$ cat src/rtl/input_debouncer_if.sv
// Pin-side bundle for input_debouncer: raw board inputs in, conditioned
// levels and single-cycle edge strobes out.
interface input_debouncer_if #(
  parameter int WIDTH = 3
);
  logic [WIDTH-1:0] raw_in;
  logic [WIDTH-1:0] level_out;
  logic [WIDTH-1:0] rise_pulse;
  logic [WIDTH-1:0] fall_pulse;

  // master: whoever owns the pins and consumes the clean controls.
  modport master (
    output raw_in,
    input  level_out,
    input  rise_pulse,
    input  fall_pulse
  );

  // slave: the debouncer itself.
  modport slave (
    input  raw_in,
    output level_out,
    output rise_pulse,
    output fall_pulse
  );
endinterface : input_debouncer_if

$ cat src/rtl/input_debouncer.sv
// Per-channel input conditioner: synchroniser into sys_clk, stable-count
// debounce filter, clean level and registered single-cycle rise/fall strobes.
module input_debouncer #(
  parameter int               WIDTH           = 3,
  parameter int               SYNC_STAGES     = 2,
  parameter int               DEBOUNCE_CYCLES = 270000,
  parameter logic [WIDTH-1:0] INVERT          = '0
) (
  input  logic              sys_clk,
  input  logic              rst,
  input_debouncer_if.slave  bus
);

  localparam int               CNT_W   = $clog2(DEBOUNCE_CYCLES + 1);
  localparam logic [CNT_W-1:0] CNT_MAX = CNT_W'(DEBOUNCE_CYCLES - 1);
  localparam logic [CNT_W-1:0] CNT_ONE = CNT_W'(1);

  logic [WIDTH-1:0] sync_q [SYNC_STAGES];
  logic [CNT_W-1:0] cnt_q  [WIDTH];
  logic [WIDTH-1:0] level_q;
  logic [WIDTH-1:0] rise_q;
  logic [WIDTH-1:0] fall_q;

  logic [WIDTH-1:0] s;
  logic [WIDTH-1:0] flip;

  // Polarity is normalised before the first flop, so everything downstream
  // (including the reset value 0) means "inactive" regardless of INVERT.
  // NOTE: the synchroniser stages are reset too; otherwise an active-low idle
  // input would look like a fresh edge coming out of reset.
  always_ff @(posedge sys_clk or posedge rst) begin
    if (rst) begin
      for (int k = 0; k < SYNC_STAGES; k++) begin
        sync_q[k] <= '0;
      end
    end else begin
      // NOTE: non-blocking assignments make every stage sample the previous
      // stage's old value, which is what turns this loop into a shift chain.
      sync_q[0] <= bus.raw_in ^ INVERT;
      for (int k = 1; k < SYNC_STAGES; k++) begin
        sync_q[k] <= sync_q[k-1];
      end
    end
  end

  assign s = sync_q[SYNC_STAGES-1];

  // A channel flips when it has disagreed with the level for DEBOUNCE_CYCLES
  // consecutive edges, the last of which is this one.
  // NOTE: flip gets a default before the loop so no bit can infer a latch.
  always_comb begin
    flip = '0;
    for (int i = 0; i < WIDTH; i++) begin
      flip[i] = (s[i] != level_q[i]) && (cnt_q[i] == CNT_MAX);
    end
  end

  always_ff @(posedge sys_clk or posedge rst) begin
    if (rst) begin
      for (int i = 0; i < WIDTH; i++) begin
        cnt_q[i] <= '0;
      end
      level_q <= '0;
      rise_q  <= '0;
      fall_q  <= '0;
    end else begin
      for (int i = 0; i < WIDTH; i++) begin
        if (s[i] == level_q[i]) begin
          cnt_q[i] <= '0;
        end else if (flip[i]) begin
          cnt_q[i]   <= '0;
          level_q[i] <= s[i];
        end else begin
          cnt_q[i] <= cnt_q[i] + CNT_ONE;
        end
      end
      // Strobes are registered alongside the level so they rise on the very
      // edge where level_out flips and last exactly one cycle.
      rise_q <= flip & s;
      fall_q <= flip & ~s;
    end
  end

  assign bus.level_out  = level_q;
  assign bus.rise_pulse = rise_q;
  assign bus.fall_pulse = fall_q;

endmodule : input_debouncer

$ cat src/flat_wrapper.sv
// flat-port wrapper written by rule: the top's interface ports become plain ports
module input_debouncer_flat 
#(
  parameter int               WIDTH           = 3,
  parameter int               SYNC_STAGES     = 2,
  parameter int               DEBOUNCE_CYCLES = 270000,
  parameter logic [WIDTH-1:0] INVERT          = '0
)
  (sys_clk, rst, bus_raw_in, bus_level_out, bus_rise_pulse, bus_fall_pulse);
  input_debouncer_if #(.WIDTH(WIDTH)) bus_i ();
  input  logic sys_clk;
  input  logic rst;
  input wire logic [$bits(bus_i.raw_in)-1:0] bus_raw_in;
  output wire logic [$bits(bus_i.level_out)-1:0] bus_level_out;
  output wire logic [$bits(bus_i.rise_pulse)-1:0] bus_rise_pulse;
  output wire logic [$bits(bus_i.fall_pulse)-1:0] bus_fall_pulse;
  assign bus_i.raw_in = bus_raw_in;
  assign bus_level_out = bus_i.level_out;
  assign bus_rise_pulse = bus_i.rise_pulse;
  assign bus_fall_pulse = bus_i.fall_pulse;
  input_debouncer #(.WIDTH(WIDTH), .SYNC_STAGES(SYNC_STAGES), .DEBOUNCE_CYCLES(DEBOUNCE_CYCLES), .INVERT(INVERT)) u_core (.sys_clk(sys_clk), .rst(rst), .bus(bus_i));
endmodule
$ cat config.mk
export PLATFORM = ihp-sg13g2
export DESIGN_NAME = input_debouncer_flat
export DESIGN_NICKNAME = d
export VERILOG_FILES = /design/src/rtl/input_debouncer_if.sv /design/src/rtl/input_debouncer.sv /design/src/flat_wrapper.sv
export SDC_FILE = /design/constraint.sdc
export NUM_CORES = 1
export LEC_CHECK = 0
export ABC_CLOCK_PERIOD_IN_PS = 3500
export BUFFER_PORTS_ARGS = -buffer_cell sg13g2_buf_2
export CELL_PAD_IN_SITES_DETAIL_PLACEMENT = 0
export CELL_PAD_IN_SITES_GLOBAL_PLACEMENT = 2
export CORE_MARGIN = 25
export CORE_UTILIZATION = 33
export DETAILED_ROUTE_END_ITERATION = 12
export GPL_TIMING_DRIVEN = 0
export PLACE_DENSITY_LB_ADDON = 0.1
export SYNTH_ARGS = -nofsm -noshare
export SYNTH_HDL_FRONTEND = slang
export SYNTH_SLANG_ARGS = --single-unit
$ cat constraint.sdc
create_clock -name sys_clk -period 3.5 [get_ports sys_clk]
set_clock_uncertainty 0.05 [all_clocks]
set_input_delay 0.35 -clock sys_clk [delete_from_list [all_inputs] [get_ports sys_clk]]
set_output_delay 0.35 -clock sys_clk [all_outputs]
set_load 0.005 [all_outputs]
==> results of run 1 <==
==> state kept, by name, indices dropped and copies added, names as in the netlist <==
signal,cells
u_core.s,3
u_core.cnt_q,57
u_core.sync_q,3
u_core.bus.level_out,3
u_core.bus.fall_pulse,3
u_core.bus.rise_pulse,3
==> cell families (layout without fill, tap and decap cells) <==
logic type / count (synthesis) / count (layout) / synth area share (%)
XOR/XNOR: 44 / 44 / 10.25
buffers and inverters: 29 / 88 / 3.436
flip-flops: 72 / 72 / 56.61
AND/OR/NAND/NOR: 163 / 163 / 24.67
AO/OA/AOI/OAI: 28 / 28 / 4.164
multiplexers: 3 / 3 / 0.8736
==> per-stage QoR <==
stage	util [%]	setup slack, ps	area (µm²)
after global placement	35.08	988.3	6349
after global routing	38.33	1904	6936
after detailed placement	35.92	2001	6501
final	38.33	2056	6936
after CTS	38.33	1981	6936
after floorplan	-	1638	6231
==> worst max-delay path, cell delays in order, from the launching register on <==
cell	delay, ps
dfrbpq_1	220
and4_1	200
buf_8	90
buf_1	160
nand4_1	300
or3_1	210
a21oi_1	70
==> routing by layer <==
metal | vias to the layer above | track usage [%]
Metal1 | 1349 | -
Metal4 | 2 | 0
Metal3 | 11 | 7.253
Metal2 | 1147 | 9.537
Metal5 | - | 0
==> cell usage in the layout (no fill, tap or decap), drive strengths merged, types with 7 or more instances in the layout <==
cell type,instances
dfrbpq,72
buf,65
nor2,41
xnor2,28
inv,23
nand4,20
nand2,19
nand3,16
xor2,16
o21ai,15
nor3,14
a21oi,12
nor4,12
or3,9
and4,8
nor2b,7
==> final cells by class <==
class                           instances  area share [%]
Buffer                                 14           1.909
Clock buffer                           17           5.650
Clock inverter                          8          0.6278
Inverter                               15           1.177
Multi-Input combinational cell        238           35.89
Sequential cell                        72           50.85
Timing Repair Buffer                   34           3.897
==> power breakdown <==
group	switching, mW	internal (mW)
registers	0.00738	1.12
logic	0.0223	0.0101
clock network	0.237	0.351
total	0.267	1.48
==> worst paths after layout <==
| path | end | depth (start not counted) | startpoint | slack [ps] |
|---|---|---|---|---|
| max | u_core.cnt_q[37] | 6 | u_core.cnt_q[19] | 2060 |
| min | u_core.sync_q[4] | 1 | bus_raw_in[1] | 60 |
| max reg2reg | u_core.cnt_q[37] | 6 | u_core.cnt_q[19] | 2060 |
| min reg2reg | u_core.s[1] | 0 | u_core.sync_q[4] | 140 |
| max in group asynchronous | u_core.cnt_q[2] | 5 | rst | 2510 |
| min in group asynchronous | u_core.cnt_q[8] | 3 | rst | 340 |
==> flow_metrics.py, run 1 <==
metrics = {
    "detailed_routing": {
        "wl_per_cell_um": 25.88,
        "wl_metal4_um": 32,
        "wirelength_um": 10300,
        "drtAntennaViolNets": 0,
        "wl_metal3_um": 4765,
        "initialDrtViolationCount": 96,
        "viasPerCell": 6.304,
        "remaining_drc_errors": 0,
        "route.top_layer_used": "Metal5",
        "wl_metal2_um": 5489,
        "vias": 2509,
        "drt_pass1_iterations": 4,
    },
    "synthesis": {
        "synthFlopType": "dfrbpq_1",
        "synthTopCellsByCount": "72 x dfrbpq_1, 41 x nor2_1, 28 x xnor2_1",
        "synth.area.top_cells": "dfrbpq_1 57%, xnor2_1 6.5%, nor2_1 4.8%, xor2_1 3.7%, nand4_1 3.5%",
        "yosysTopAreaCell": "dfrbpq_1",
        "synth_area_um2": 6231,
        "synth_top_area_share_pct": 56.61,
        "syn_area_per_cell_um2": 18.38,
        "ys_ff_latch": 72,
        "seq_area_frac_synth_pct": 56.61,
        "synth_most_common_cell": "dfrbpq_1",
        "synth_fp_nets": 344,
        "ys_warn_count": 1,
        "syn_inst": 339,
        "synth_cell_types": 27,
    },
    "clock_tree": {
        "root_buffer": "buf_4",
        "cts_buffers": 17,
        "hold_buffers": 0,
        "cts_resized": 0,
        "postCtsSetupBuffers": 0,
        "path_clk_slew_ps": 30,
        "cts_max_path_buffers": 2,
        "clkSinkCount": 72,
        "htreeDepth": 4,
        "worstSkewPairLatency_ps": 330,
        "cts_tree": "done",
    },
    "placed_design": {
        "port_buffers": 13,
        "place_hpwl_um": 7274,
        "place_inst": 373,
        "place_congestion": 0.4608,
    },
    "setup_path": {
        "start_kind": "flip-flop",
        "path_class": "reg -> reg",
        "arrival_ps": 1590,
        "setup.worst_path.end_class": "flip-flop",
        "worstPathMaxFanout": 8,
        "required_ps": 3650,
    },
    "die": {
        "row_count": 35,
        "start_util_pct": 34.43,
        "die_w_um": 187.4,
        "pin_count": 14,
        "core_um2": 18100,
        "tapCellCount": 0,
        "die_area_um2": 35120,
        "chipHeight_um": 187.4,
    },
    "finish": {
        "diodes": 0,
        "finalNetCount": 397,
        "drive_gt1_share_pct": 9.045,
        "instances_no_fill": 398,
        "multiInputGateArea_um2": 2489,
        "final-seq-area_um2": 3527,
        "syn_to_final_growth_pct": 11.33,
        "fillers": 1157,
    },
    "global_routing": {
        "gr-total-overflow": 0,
        "grt_pass1_wl_um": 16890,
        "grt_pass1_vias": 2635,
        "grt_start_max_net_pins": 17,
        "antenna_found_initial": 0,
        "track_usage_pct": 4.144,
    },
    "sta": {
        "drv_slew": 0,
        "setup_viol": 0,
        "post-route-period-util_pct": 41.27,
        "maxSlewHeadroom_pct": 88.08,
        "hold_viol": 0,
        "fanout_violations": 1,
        "tns_ps": 0,
        "tightest_slew_ps": 299.0,
        "rsz0062_at_grt": "no",
        "hold_slack_ps": 57.24,
        "max_freq_mhz": 692.4,
        "fin_crit_ps": 1444,
    },
    "outcome": {
        "violations": "fanout limit",
        "status": "finished, violations left",
    },
    "pwr": {
        "p_total_mw": 1.750,
        "power_density_nw_per_um2": 252.3,
        "power_leakage_nw": 719.6,
        "vdd_drop_max_uv": 2242,
    },
    "hold_path": {
        "min_path_type": "in -> reg",
    },
    "job": {
        "max_cap_viol_count": 0,
    },
}
No activity file was read; power rests on OpenSTA's default activity.
==> inputs of run 2 (changes only) <==
--- a/config.mk
+++ b/config.mk
@@ -5,7 +5,7 @@
 export SDC_FILE = /design/constraint.sdc
 export NUM_CORES = 1
 export LEC_CHECK = 0
-export ABC_CLOCK_PERIOD_IN_PS = 3500
+export ABC_CLOCK_PERIOD_IN_PS = 1400
 export BUFFER_PORTS_ARGS = -buffer_cell sg13g2_buf_2
 export CELL_PAD_IN_SITES_DETAIL_PLACEMENT = 0
 export CELL_PAD_IN_SITES_GLOBAL_PLACEMENT = 2
==> constraint.sdc (replaced) <==
create_clock -name sys_clk -period 1.4 [get_ports sys_clk]
set_clock_uncertainty 0.05 [all_clocks]
set_input_delay 0.14 -clock sys_clk [delete_from_list [all_inputs] [get_ports sys_clk]]
set_output_delay 0.14 -clock sys_clk [all_outputs]
set_load 0.005 [all_outputs]
==> run 2 against run 1 <==
  * The flow still finishes with violations (fanout limit)
  * First-iteration DRC count decreased by 24%
  * Sequential power increased to 2.5 times the previous value
  * Global-route usage decreased by 0.19 points
  * Clock power increased by 150%
==> flow_metrics.py, run 2 (same netlist as run 1, synthesis figures left out) <==
metrics = {
    "outcome": {
        "status": "finished, violations left",
        "violations": "fanout limit",
    },
    "job": {
        "max_cap_viol_count": 0,
    },
    "global_routing": {
        "grt_start_max_net_pins": 17,
        "gr-total-overflow": 0,
        "track_usage_pct": 3.950,
        "grt_pass1_wl_um": 15860,
        "grt_pass1_vias": 2508,
        "antenna_found_initial": 0,
    },
    "clock_tree": {
        "worstSkewPairLatency_ps": 330,
        "cts_tree": "done",
        "htreeDepth": 4,
        "root_buffer": "buf_4",
        "cts_max_path_buffers": 2,
        "path_clk_slew_ps": 30,
        "clkSinkCount": 72,
        "cts_buffers": 17,
    },
    "setup_path": {
        "setup.worst_path.end_class": "flip-flop",
        "reg2reg_depth": 6,
        "arrival_ps": 1440,
        "path_class": "reg -> reg",
        "path_cells": "nand4_1 > buf_4 > buf_4 > or4_1 > or3_1 > a221oi_1",
        "cp_slowest_cell": "or4_1",
        "worstPathMaxFanout": 8,
        "path_buf_inv": 2,
        "cp.depth": 6,
        "required_ps": 1540,
        "cpPeakStageDelay_ps": 220,
        "start_kind": "flip-flop",
        "crit_family": "simple AND/OR/NAND/NOR gates",
        "crit_top_cell": "buf_4",
    },
    "sta": {
        "tightest_slew_ps": 324.1,
        "max_freq_mhz": 765.2,
        "setup_viol": 0,
        "drv_slew": 0,
        "post-route-period-util_pct": 93.34,
        "fin_crit_ps": 1307,
        "rsz0062_at_grt": "no",
        "fanout_violations": 1,
        "hold_viol": 0,
        "setup_ws_ps": 93.20,
        "maxSlewHeadroom_pct": 87.07,
    },
    "detailed_routing": {
        "drtAntennaViolNets": 0,
        "wirelength_um": 9842,
        "viasPerCell": 6.094,
        "wl_metal4_um": 122,
        "drt_pass1_iterations": 4,
        "wl_metal3_um": 4532,
        "vias": 2468,
        "initialDrtViolationCount": 73,
        "wl_metal2_um": 5187,
        "wl_per_cell_um": 24.30,
        "remaining_drc_errors": 0,
        "route.top_layer_used": "Metal4",
    },
    "die": {
        "start_util_pct": 34.43,
        "die_w_um": 187.4,
        "row_count": 35,
        "pin_count": 14,
        "tapCellCount": 0,
        "core_um2": 18100,
        "die_area_um2": 35120,
        "chipHeight_um": 187.4,
    },
    "placed_design": {
        "dpl_worst_slack_ps": -60.75,
        "place_hpwl_um": 7046,
        "place_inst": 373,
        "port_buffers": 13,
        "place_area_um2": 6503,
        "place_congestion": 0.4617,
    },
    "finish": {
        "top_register": "u_core.cnt_q",
        "most-common-layout-cells": "66 x dfrbpq_1, 41 x nor2_1, 28 x xnor2_1",
        "finalNetCount": 404,
        "drive_gt1_share_pct": 12.84,
        "final_common_cell": "dfrbpq_1",
        "diodes": 0,
        "largest_reg_flops": 57,
        "stdcell_area_um2": 7065,
        "syn_to_final_growth_pct": 13.40,
        "instances_no_fill": 405,
    },
    "pwr": {
        "vdd_drop_max_uv": 5238,
        "power_leakage_nw": 720.7,
        "power_density_nw_per_um2": 618.3,
        "p_total_mw": 4.368,
    },
    "hold_path": {
        "min_path_type": "in -> async",
    },
}
run 2: path summary, 6_finish.rpt:
| check | from | slack, ps | end |
|---|---|---|---|
| min in group sys_clk | u_core.sync_q[4] | 140 | u_core.s[1] |
| setup / recovery | u_core.cnt_q[2] | 90 | u_core.cnt_q[18] |
| setup reg to reg | u_core.cnt_q[2] | 90 | u_core.cnt_q[18] |
| max in group asynchronous | rst | 570 | u_core.cnt_q[51] |
| hold reg to reg | u_core.sync_q[4] | 140 | u_core.s[1] |
| hold / removal | rst | 120 | u_core.cnt_q[30] |
run 2: power breakdown:
group / internal [mW] / total, mW / switching (mW)
clock: 0.877 / 1.46 / 0.577
combinational: 0.0303 / 0.0862 / 0.0558
sequential: 2.81 / 2.83 / 0.0186
total: 3.72 / 4.37 / 0.652
run 2: metrics by stage:
| step | utilization [%] | hold WS (ps) | TNS, ps |
|---|---|---|---|
| after detailed placement | 35.93 | 135.6 | -187.5 |
| after global routing | 39.04 | 121.1 | 0 |
| after global placement | 35.09 | 135.8 | 0 |
| after floorplan | - | 122.2 | 0 |
| after CTS | 38.83 | 124.2 | 0 |
| final | 39.04 | 123.9 | 0 |
run 2: layout make-up:
type | instances | area, µm²
Clock buffer | 17 | 391.9
Buffer | 14 | 136.1
Clock inverter | 8 | 43.55
Multi-Input combinational cell | 238 | 2504
Inverter | 15 | 83.46
Sequential cell | 72 | 3538
Timing Repair Buffer | 41 | 368.3
Fill cell | 1120 | 11030
run 2: worst min-delay path: cells and delay by family:
kind	cells	cell delay, ps
buf+inv	3	230
run 2: what timing repair did:
action                                  in CTS  in global routing
resized for setup                            4                 11
endpoints found under the setup margin      11                 24
endpoints found under the hold margin        3                  0
pin swaps                                    3                  5
hold buffers                                 3                  0
setup buffers                                2                  2
run 2: routing by layer:
metal | global-route usage, % | up-vias
Metal5 | 0 | -
Metal4 | 0 | 0
Metal3 | 6.652 | 17
Metal2 | 9.425 | 1094
Metal1 | - | 1357
==> inputs of run 3 (changes only) <==
--- a/config.mk
+++ b/config.mk
@@ -5,7 +5,7 @@
 export SDC_FILE = /design/constraint.sdc
 export NUM_CORES = 1
 export LEC_CHECK = 0
-export ABC_CLOCK_PERIOD_IN_PS = 1400
+export ABC_CLOCK_PERIOD_IN_PS = 1600
 export BUFFER_PORTS_ARGS = -buffer_cell sg13g2_buf_2
 export CELL_PAD_IN_SITES_DETAIL_PLACEMENT = 0
 export CELL_PAD_IN_SITES_GLOBAL_PLACEMENT = 2
==> constraint.sdc (replaced) <==
create_clock -name sys_clk -period 1.6 [get_ports sys_clk]
set_clock_uncertainty 0.05 [all_clocks]
set_input_delay 0.16 -clock sys_clk [delete_from_list [all_inputs] [get_ports sys_clk]]
set_output_delay 0.16 -clock sys_clk [all_outputs]
set_load 0.005 [all_outputs]
==> run 3 against run 2 <==
  * The flow still finishes with violations (fanout limit)
  * Register-to-register slack improved by 50 ps
  * First-iteration DRC count grew 1.4%
  * Clock power down 12%
  * Critical path type unchanged
  * Critical endpoint unchanged
  * Largest cell class unchanged
  * Largest power group unchanged
==> flow_metrics.py, run 3 (same netlist as run 1, synthesis figures left out) <==
metrics = {
    "clock_tree": {
        "cts_buffers": 17,
        "cts_resized": 0,
        "htreeDepth": 4,
        "worstSkewPairLatency_ps": 330,
        "cts_max_path_buffers": 2,
        "path_clk_slew_ps": 30,
        "clkSinkCount": 72,
        "root_buffer": "buf_4",
        "cts_tree": "done",
    },
    "finish": {
        "diodes": 0,
        "instances_no_fill": 401,
        "final_common_cell": "dfrbpq_1",
        "most-common-layout-cells": "72 x dfrbpq_1, 41 x nor2_1, 29 x buf_1",
        "largest_reg_flops": 57,
        "syn_to_final_growth_pct": 12.14,
        "finalNetCount": 400,
        "stdcell_area_um2": 6987,
        "drive_gt1_share_pct": 9.227,
        "top_register": "u_core.cnt_q",
    },
    "setup_path": {
        "r2r_setup_slack_ps": 150,
        "path_cells": "nand4_1 > buf_4 > buf_1 > or4_1 > or3_1 > a221oi_1",
        "cpPeakStageDelay_ps": 270,
        "crit-reg2reg-launch": "u_core.cnt_q[2]",
        "setup.worst_path.end_class": "flip-flop",
        "path_class": "reg -> reg",
        "reg2reg_depth": 6,
        "worstPathMaxFanout": 8,
        "required_ps": 1740,
        "start_kind": "flip-flop",
        "cp_slowest_cell": "or4_1",
        "r2r-end": "u_core.cnt_q[18]",
        "arrival_ps": 1590,
    },
    "sta": {
        "rsz0062_at_grt": "no",
        "tns_ps": 0,
        "hold_viol": 0,
        "drv_slew": 0,
        "max_freq_mhz": 687.3,
        "post-route-period-util_pct": 90.93,
        "fin_crit_ps": 1455,
        "fanout_violations": 1,
        "maxSlewHeadroom_pct": 88.02,
        "tightest_slew_ps": 300.4,
        "setup_viol": 0,
    },
    "pwr": {
        "clock_power_share_pct": 33.4,
        "p_sw_share_pct": 14.98,
        "power_density_nw_per_um2": 547.0,
        "switchingPower_mw": 0.5725,
        "power_frac_seq_pct": 64.7,
        "vdd_drop_max_uv": 4578,
        "p_comb_share_pct": 1.9,
        "p_total_mw": 3.822,
        "power_leakage_nw": 724.4,
        "internal_power_mw": 3.249,
    },
    "global_routing": {
        "busiest_layer": "Metal2",
        "grt_pass1_vias": 2503,
        "grtUsagemetal4_pct": 0,
        "metal3_usage_pct": 6.652,
        "track_usage_pct": 3.950,
        "grt_pass1_wl_um": 15860,
        "grt_start_max_net_pins": 17,
        "gr-total-overflow": 0,
        "antenna_found_initial": 0,
        "use_metal2_pct": 9.425,
    },
    "placed_design": {
        "place_inst": 373,
        "port_buffers": 13,
        "place_area_um2": 6503,
        "place_congestion": 0.4617,
        "place_hpwl_um": 7046,
    },
    "detailed_routing": {
        "drt_pass1_iterations": 4,
        "vias": 2473,
        "viasPerCell": 6.167,
        "remaining_drc_errors": 0,
        "wl_per_cell_um": 24.43,
        "wirelength_um": 9798,
        "drtAntennaViolNets": 0,
        "initialDrtViolationCount": 74,
    },
    "die": {
        "start_util_pct": 34.43,
        "die_w_um": 187.4,
        "tapCellCount": 0,
        "row_count": 35,
        "core_um2": 18100,
        "pin_count": 14,
        "chipHeight_um": 187.4,
        "die_area_um2": 35120,
    },
    "outcome": {
        "violations": "fanout limit",
        "status": "finished, violations left",
    },
    "hold_path": {
        "min_path_type": "in -> async",
    },
    "job": {
        "max_cap_viol_count": 0,
    },
}
==> run 3: cell count changes in the layout (fill, tap and decap cells not counted), sizes merged <==
cell	delta
buf	-4
==> run 3: layer usage <==
layer / wire length, µm / share of wire, %
Metal5: 0 / 0
Metal4: 143 / 1.5
Metal3: 4530 / 46
Metal2: 5125 / 52
==> run 3: metrics by stage <==
step	worst slack, ps	util (%)	hold WS, ps
6_report	145.1	38.61	142.0
5_1_grt	2.539	38.61	141.1
4_1_cts	109.1	38.61	144.2
3_5_place_dp	139.3	35.93	135.6
3_3_place_gp	186.2	35.09	135.8
2_1_floorplan	463.2	-	133.6
==> run 3: final cells by class <==
class                   count  area (µm²)
clock inverters             8       43.55
flip-flops and latches     72        3527
clock buffers              17       391.9
plain buffers              14       132.5
multi-input cells         238        2489
repair buffers             37       319.3
fillers                  1122       11110
inverters                  15       83.46
==> run 3: what timing repair did <==
action	CTS	global route
setup buffers	0	0
endpoints found under the hold margin	3	0
hold buffers	3	0
==> run 3: worst max-delay path by stage <==
stage                           startpoint                       to  slack, ps  cells past startpoint
after floorplan            u_core.cnt_q[1]         u_core.cnt_q[18]        460                      5
after global placement                 rst          u_core.cnt_q[0]        190                      2
after CTS                  u_core.cnt_q[1]         u_core.cnt_q[18]        110                      6
after detailed placement  u_core.cnt_q[19]         u_core.cnt_q[37]        140                      6
final                      u_core.cnt_q[2]         u_core.cnt_q[18]        150                      6
after global routing      u_core.cnt_q[38]  u_core.bus.level_out[0]          3                      6
==> run 3: critical path: cells and delay by family (launching register included) <==
family | cells | cell delay, ps
AO/OA/AOI/OAI | 1 | 150
buffers and inverters | 2 | 260
AND/OR/NAND/NOR | 3 | 630
flip-flops | 1 | 220
==> run 3: power groups by stage <==
| stage | Combinational (mW) | Sequential, mW | Clock [mW] |
|---|---|---|---|
| after detailed placement | 0.0726 | 2.50 | 0 |
| final | 0.0743 | 2.47 | 1.28 |
| after global placement | 0.0623 | 2.50 | 0 |
| after CTS | 0.0774 | 2.47 | 1.32 |
| after global routing | 0.0849 | 2.47 | 1.39 |
| after floorplan | 0.0441 | 2.49 | 0 |
